==> config.mk <==
export PLATFORM = asap7
export DESIGN_NAME = mig_app_arbiter
export DESIGN_NICKNAME = d
export VERILOG_FILES = /design/src/rtl/mig_arb_pkg.sv /design/src/rtl/mig_tag_fifo.sv /design/src/rtl/mig_app_arbiter.sv
export SDC_FILE = /design/constraint.sdc
export NUM_CORES = 2
export LEC_CHECK = 0
export ABC_AREA = 1
export ABC_CLOCK_PERIOD_IN_PS = 1780
export BUFFER_PORTS_ARGS = -buffer_cell BUFx2_ASAP7_75t_R
export CORE_AREA = 1.5 1.5 56.4 56.6
export CORNER = BC
export DETAILED_ROUTE_END_ITERATION = 8
export DIE_AREA = 0 0 57.9 58.1
export PLACE_DENSITY = 0.48
export SLEW_MARGIN = 20
export SYNTH_ARGS = -nofsm -noshare
export SYNTH_HDL_FRONTEND = slang
export SYNTH_SLANG_ARGS = --single-unit
==> constraint.sdc <==
# times in ps, capacitances in fF
create_clock -name ui_clk -period 1780 [get_ports ui_clk]
set_clock_uncertainty 5 [all_clocks]
set_input_delay 178 -clock ui_clk [delete_from_list [all_inputs] [get_ports ui_clk]]
set_output_delay 178 -clock ui_clk [all_outputs]
set_load 5 [all_outputs]
==> src/rtl/mig_arb_pkg.sv <==
// Shared types and constants for the two-port MIG app-interface arbiter.
// Command encodings match the mig_7series app_cmd field.
package mig_arb_pkg;

   localparam logic [2:0] CMD_WRITE = 3'b000;
   localparam logic [2:0] CMD_READ  = 3'b001;

   typedef enum logic [1:0] {
      S_CALIB,
      S_ARB,
      S_CMD
   } state_t;

   typedef logic port_id_t;

endpackage

==> src/rtl/mig_tag_fifo.sv <==
// Read-tag FIFO: remembers which port issued each outstanding read,
// in the order the MIG will return the data.
module mig_tag_fifo #(
   parameter int DEPTH = 16
) (
   input  logic clk,
   input  logic rst,
   input  logic push,
   input  logic pop,
   input  logic din,
   output logic dout,
   output logic full,
   output logic empty
);

   localparam int AW = $clog2(DEPTH);

   logic          mem [DEPTH];
   logic [AW-1:0] wptr;
   logic [AW-1:0] rptr;
   logic [AW:0]   cnt;
   logic          do_push;
   logic          do_pop;

   assign full    = (cnt == (AW+1)'(DEPTH));
   assign empty   = (cnt == '0);
   assign do_pop  = pop & ~empty;
   assign do_push = push & (~full | do_pop);
   assign dout    = mem[rptr];

   always_ff @(posedge clk or posedge rst) begin
      if (rst) begin
         wptr <= '0;
         rptr <= '0;
         cnt  <= '0;
      end else begin
         if (do_push) wptr <= wptr + 1'b1;
         if (do_pop)  rptr <= rptr + 1'b1;
         unique case ({do_push, do_pop})
            2'b10:   cnt <= cnt + 1'b1;
            2'b01:   cnt <= cnt - 1'b1;
            default: cnt <= cnt;
         endcase
      end
   end

   always_ff @(posedge clk) begin
      if (do_push) mem[wptr] <= din;
   end

endmodule

==> src/rtl/mig_app_arbiter.sv <==
// Round-robin arbiter sharing the MIG app interface between two clients,
// with in-order read data routed back by a tag FIFO.
module mig_app_arbiter
   import mig_arb_pkg::*;
#(
   parameter int ADDR_W    = 29,
   parameter int DATA_W    = 256,
   parameter int TAG_DEPTH = 16
) (
   input  logic                ui_clk,
   input  logic                ui_clk_sync_rst,
   input  logic                init_calib_complete,
   input  logic                rq0_valid,
   input  logic                rq0_cmd,
   input  logic [ADDR_W-1:0]   rq0_addr,
   input  logic [DATA_W-1:0]   rq0_wdata,
   output logic                rq0_ready,
   input  logic                rq1_valid,
   input  logic                rq1_cmd,
   input  logic [ADDR_W-1:0]   rq1_addr,
   input  logic [DATA_W-1:0]   rq1_wdata,
   output logic                rq1_ready,
   output logic [DATA_W-1:0]   rd0_data,
   output logic                rd0_valid,
   output logic [DATA_W-1:0]   rd1_data,
   output logic                rd1_valid,
   output logic                app_en,
   output logic [2:0]          app_cmd,
   output logic [ADDR_W-1:0]   app_addr,
   output logic [DATA_W-1:0]   app_wdf_data,
   output logic                app_wdf_wren,
   output logic                app_wdf_end,
   output logic [DATA_W/8-1:0] app_wdf_mask,
   input  logic                app_rdy,
   input  logic                app_wdf_rdy,
   input  logic [DATA_W-1:0]   app_rd_data,
   input  logic                app_rd_data_valid,
   output logic                tag_err
);

   state_t   state;
   port_id_t ptr;
   port_id_t cur_port;
   port_id_t win;
   port_id_t tag_head;
   logic     cmd_done;
   logic     dat_done;
   logic     full;
   logic     empty;
   logic     elig0;
   logic     elig1;
   logic     gnt;
   logic     win_rd;
   logic     cmd_ok;
   logic     dat_ok;
   logic     c_nxt;
   logic     d_nxt;
   logic     push;
   logic     pop;

   assign app_wdf_mask = '0;

   // A read may only win while there is room to remember its tag.
   assign elig0  = rq0_valid & (~rq0_cmd | ~full);
   assign elig1  = rq1_valid & (~rq1_cmd | ~full);
   assign win    = (elig0 & elig1) ? ptr : elig1;
   assign gnt    = (state == S_ARB) & init_calib_complete
                 & (elig0 | elig1);
   assign rq0_ready = gnt & (win == 1'b0);
   assign rq1_ready = gnt & (win == 1'b1);
   assign win_rd = win ? rq1_cmd : rq0_cmd;

   assign cmd_ok = app_en & app_rdy;
   assign dat_ok = app_wdf_wren & app_wdf_rdy;
   assign c_nxt  = cmd_done | cmd_ok;
   assign d_nxt  = dat_done | dat_ok;
   assign push   = cmd_ok & (app_cmd == CMD_READ);
   assign pop    = app_rd_data_valid & ~empty;

   always_ff @(posedge ui_clk or posedge ui_clk_sync_rst) begin
      if (ui_clk_sync_rst) begin
         state        <= S_CALIB;
         ptr          <= 1'b0;
         cur_port     <= 1'b0;
         cmd_done     <= 1'b0;
         dat_done     <= 1'b0;
         app_en       <= 1'b0;
         app_cmd      <= CMD_WRITE;
         app_addr     <= '0;
         app_wdf_data <= '0;
         app_wdf_wren <= 1'b0;
         app_wdf_end  <= 1'b0;
      end else begin
         unique case (state)
            S_CALIB: begin
               if (init_calib_complete) state <= S_ARB;
            end
            S_ARB: begin
               if (!init_calib_complete) begin
                  state <= S_CALIB;
               end else if (gnt) begin
                  app_cmd      <= win_rd ? CMD_READ : CMD_WRITE;
                  app_addr     <= win ? rq1_addr : rq0_addr;
                  app_wdf_data <= win ? rq1_wdata : rq0_wdata;
                  ptr          <= ~win;
                  cur_port     <= win;
                  app_en       <= 1'b1;
                  app_wdf_wren <= ~win_rd;
                  app_wdf_end  <= ~win_rd;
                  cmd_done     <= 1'b0;
                  dat_done     <= win_rd;
                  state        <= S_CMD;
               end
            end
            S_CMD: begin
               // Command and data handshakes complete independently.
               if (cmd_ok) app_en <= 1'b0;
               if (dat_ok) begin
                  app_wdf_wren <= 1'b0;
                  app_wdf_end  <= 1'b0;
               end
               cmd_done <= c_nxt;
               dat_done <= d_nxt;
               if (c_nxt && d_nxt) state <= S_ARB;
            end
            default: state <= S_CALIB;
         endcase
      end
   end

   always_ff @(posedge ui_clk or posedge ui_clk_sync_rst) begin
      if (ui_clk_sync_rst) begin
         rd0_valid <= 1'b0;
         rd1_valid <= 1'b0;
         rd0_data  <= '0;
         rd1_data  <= '0;
         tag_err   <= 1'b0;
      end else begin
         rd0_valid <= 1'b0;
         rd1_valid <= 1'b0;
         if (app_rd_data_valid) begin
            if (empty) begin
               tag_err <= 1'b1;
            end else if (tag_head == 1'b0) begin
               rd0_valid <= 1'b1;
               rd0_data  <= app_rd_data;
            end else begin
               rd1_valid <= 1'b1;
               rd1_data  <= app_rd_data;
            end
         end
      end
   end

   mig_tag_fifo #(
      .DEPTH (TAG_DEPTH)
   ) u_tag_fifo (
      .clk   (ui_clk),
      .rst   (ui_clk_sync_rst),
      .push  (push),
      .pop   (pop),
      .din   (cur_port),
      .dout  (tag_head),
      .full  (full),
      .empty (empty)
   );

endmodule

==> results.toml <==
[drt]
drtAntennaViolNets = 0
dr_total_vias = 51930
wirelength_um = 27550
drc = 0
wl_per_cell_um = 3.532
drtIter0Drc = 825
drt-pass1-iter-count = 6
via_per_inst = 6.657

[critical_path]
regToRegSetupSlack_ps = 1138
critPathArrivalTime_ps = 529
critPathCaptureType = "output port"
r2r_cells = 11
r2r_start = "u_tag_fifo.cnt[2]"
r2r-end = "rd1_data[126]"
crit_required_ps = 1597
crit_fanout = 36
start_kind = "input pin"
crit_type = "in -> out"

[place]
gp_congestion = 0.6320
post-dp-hpwl_um = 22410
io_buffers = 1641

[min_path]
hold_end = "u_tag_fifo.mem[12]"
min_path_cells = 1
hold_class = "reg -> reg"
worstHoldStart = "u_tag_fifo.mem[12]"

[floorplanning]
die_y_um = 58.10
rows = 203
fp.coreArea_um2 = 3007
die-area_um2 = 3364
die_w_um = 57.90
initial_utilization_pct = 22.98
num_io_pins = 1676

[logic_synthesis]
netlist-cell-type-count = 33
ys_seq_area_share_pct = 45.77
ys_ff_latch = 838
netlist_top_cells_area = "DFFASRHQNx1 45%, NAND2x1 15%, NAND3x1 13%"
yosysTopAreaCellShare_pct = 45.09
synthXorXnorAreaFrac_pct = 0.2785
synthSimpleGateAreaFrac_pct = 32.77
synth_warnings = 1
synth_comb_area_leader = "simple AND/OR/NAND/NOR gates"
synth_cells = 4836
synth_compound_area_share_pct = 9.754
synthAdderAreaFrac_pct = 0.05908
yosysTopAreaCell = "DFFASRHQNx1"
synth.avg_cell_area_um2 = 0.1429
netlist_area_um2 = 691.0

[clock_tree]
cts_sinks = 838
cts_tree = "done"
cts.repair.resized = 0
htree_levels = 2
insertion_delay_ps = 80
cts_max_path_buffers = 3
postCtsSetupBuffers = 0
cts_hold_buf = 0
cts_buffers = 51
cts.reportedPaths.clkPinSlew_ps = 18
clock-root-buffer = "BUFx16f"

[final_layout]
drive_gt1_share_pct = 28.47
area_delta_synth_final_pct = 26.60
final_common_cell = "BUFx2"
fin_nets = 7988
final_cell_mix = "1646 x BUFx2, 1194 x NAND2x1, 1096 x INVx1"
antenna_cells = 0

[grt]
grt_pass1_vias = 47100
grt_start_max_net_pins = 104
grt_usage_pct = 9.481
grt_pass1_wl_um = 36750
grt-ovfl-total = 0

[pwr]
p_leak_nw = 429.6
vdd_drop_max_uv = 1904
powerDensity_nw_per_um2 = 5797
total_power_mw = 5.071

[run_status]
status = "finished, final reports clean"

[sta]
setup_tns_ps = 0
maxSlewViolCount = 0
slew_headroom_pct = 18.10
hold_violations = 0
rsz0062_at_grt = "false"
setup_viol = 0
fin_crit_ps = 712.3
tightest_slew_ps = 262.1
period_share_pct = 40.02
max_freq_mhz = 1404

[job]
drv_cap = 0
## critical path, cell delays in order
cell and delay, ps:
BUFx2 15, INVx1 10, AOI21x1 12, OAI21x1 93, BUFx3 65, NOR2x2 87
BUFx2 44
## flip-flops by register name, summed over array words and instances, names as in the netlist
signal / flops
app_addr: 29
app_cmd: 1
app_en: 1
app_wdf_data: 256
app_wdf_end: 1
cmd_done: 1
cur_port: 1
dat_done: 1
ptr: 1
rd0_data: 256
rd0_valid: 1
rd1_data: 256
rd1_valid: 1
state: 2
tag_err: 1
u_tag_fifo.cnt: 5
u_tag_fifo.mem: 16
u_tag_fifo.rptr: 4
u_tag_fifo.wptr: 4
## how the worst max path moves through the flow
| stage | startpoint | to | slack [ps] | depth (start not counted) |
|---|---|---|---|---|
| after global placement | app_rd_data_valid | rd1_data[117] | 1023 | 10 |
| final | rq1_valid | rq1_ready | 1068 | 7 |
| after detailed placement | app_rd_data_valid | rd1_data[126] | 1010 | 10 |
| after global routing | rq1_valid | rq1_ready | 1055 | 7 |
| after floorplan | ui_clk_sync_rst | app_addr[0] | 8 | 1 |
| after CTS | rq1_valid | rq1_ready | 1067 | 7 |
## cells by family after synthesis
kind of cell | count (synthesis)
DFF | 838
xor gates and xnor gates | 12
buffers and inverters | 1405
adders and majority gates | 2
and+or+nand+nor | 1995
AOI/OAI and AO/OA | 582
other | 2
## power breakdown
part           switching [mW]  internal [mW]
registers               0.113           1.20
logic                    2.08          0.933
clock network           0.288          0.460
total                    2.48           2.59
## synth_stat cells
cell type    count
NAND2x1       1194
INVx1         1097
DFFASRHQNx1    822
NAND3x1        544
OAI21x1        536
NAND2x2        201
BUFx2          150
BUFx3           89
BUFx6f          25
BUFx12f         22
NOR2x1          22
AO21x1          18
AOI21x1         18
DFFHQNx1        16
XOR2x2          12
AND3x1          11
AND2x2          10
BUFx5           10
BUFx4f           7
NOR2x2           7
OA21x2           7
AND4x1           2
AOI211x1         2
FAx1             2
INVx2            2
INVx4            2
OR4x1            2
BUFx4            1
NOR3x1           1
OAI22x1          1
OR2x2            1
TIEHIx1          1
TIELOx1          1
## layer usage
layer	wire, um	up-vias	track usage [%]
M2	8604	29310	17.41
M1	-	18060	-
M5	2591	10	4.990
M6	8	0	0.005462
M4	3978	1032	6.255
M7	0	-	0
M3	12360	3523	18.28
## stage by stage
stage	cells	hold slack (ps)	instance area (um2)	util, %	setup slack (ps)
6_report	7800	32.22	874.9	29.09	1068
5_1_grt	7800	34.27	874.9	29.09	1055
4_1_cts	7789	32.32	871.3	28.98	1067
3_5_place_dp	7697	31.99	842.3	28.01	1010
3_3_place_gp	7697	31.83	842.3	28.01	1023
2_1_floorplan	5690	29.00	728.4	-	7.681
## area by class of cell
cell class,count,area [um2]
clock buffers,77,27.05
clock inverters,15,2.027
fillers,14110,2132
inverters,1101,48.41
multi-input cells,2591,296.2
flip-flops and latches,838,316.3
well taps,611,17.82
tie cells,856,37.44
repair buffers,1711,129.7
(Power assumes the default switching activity.)
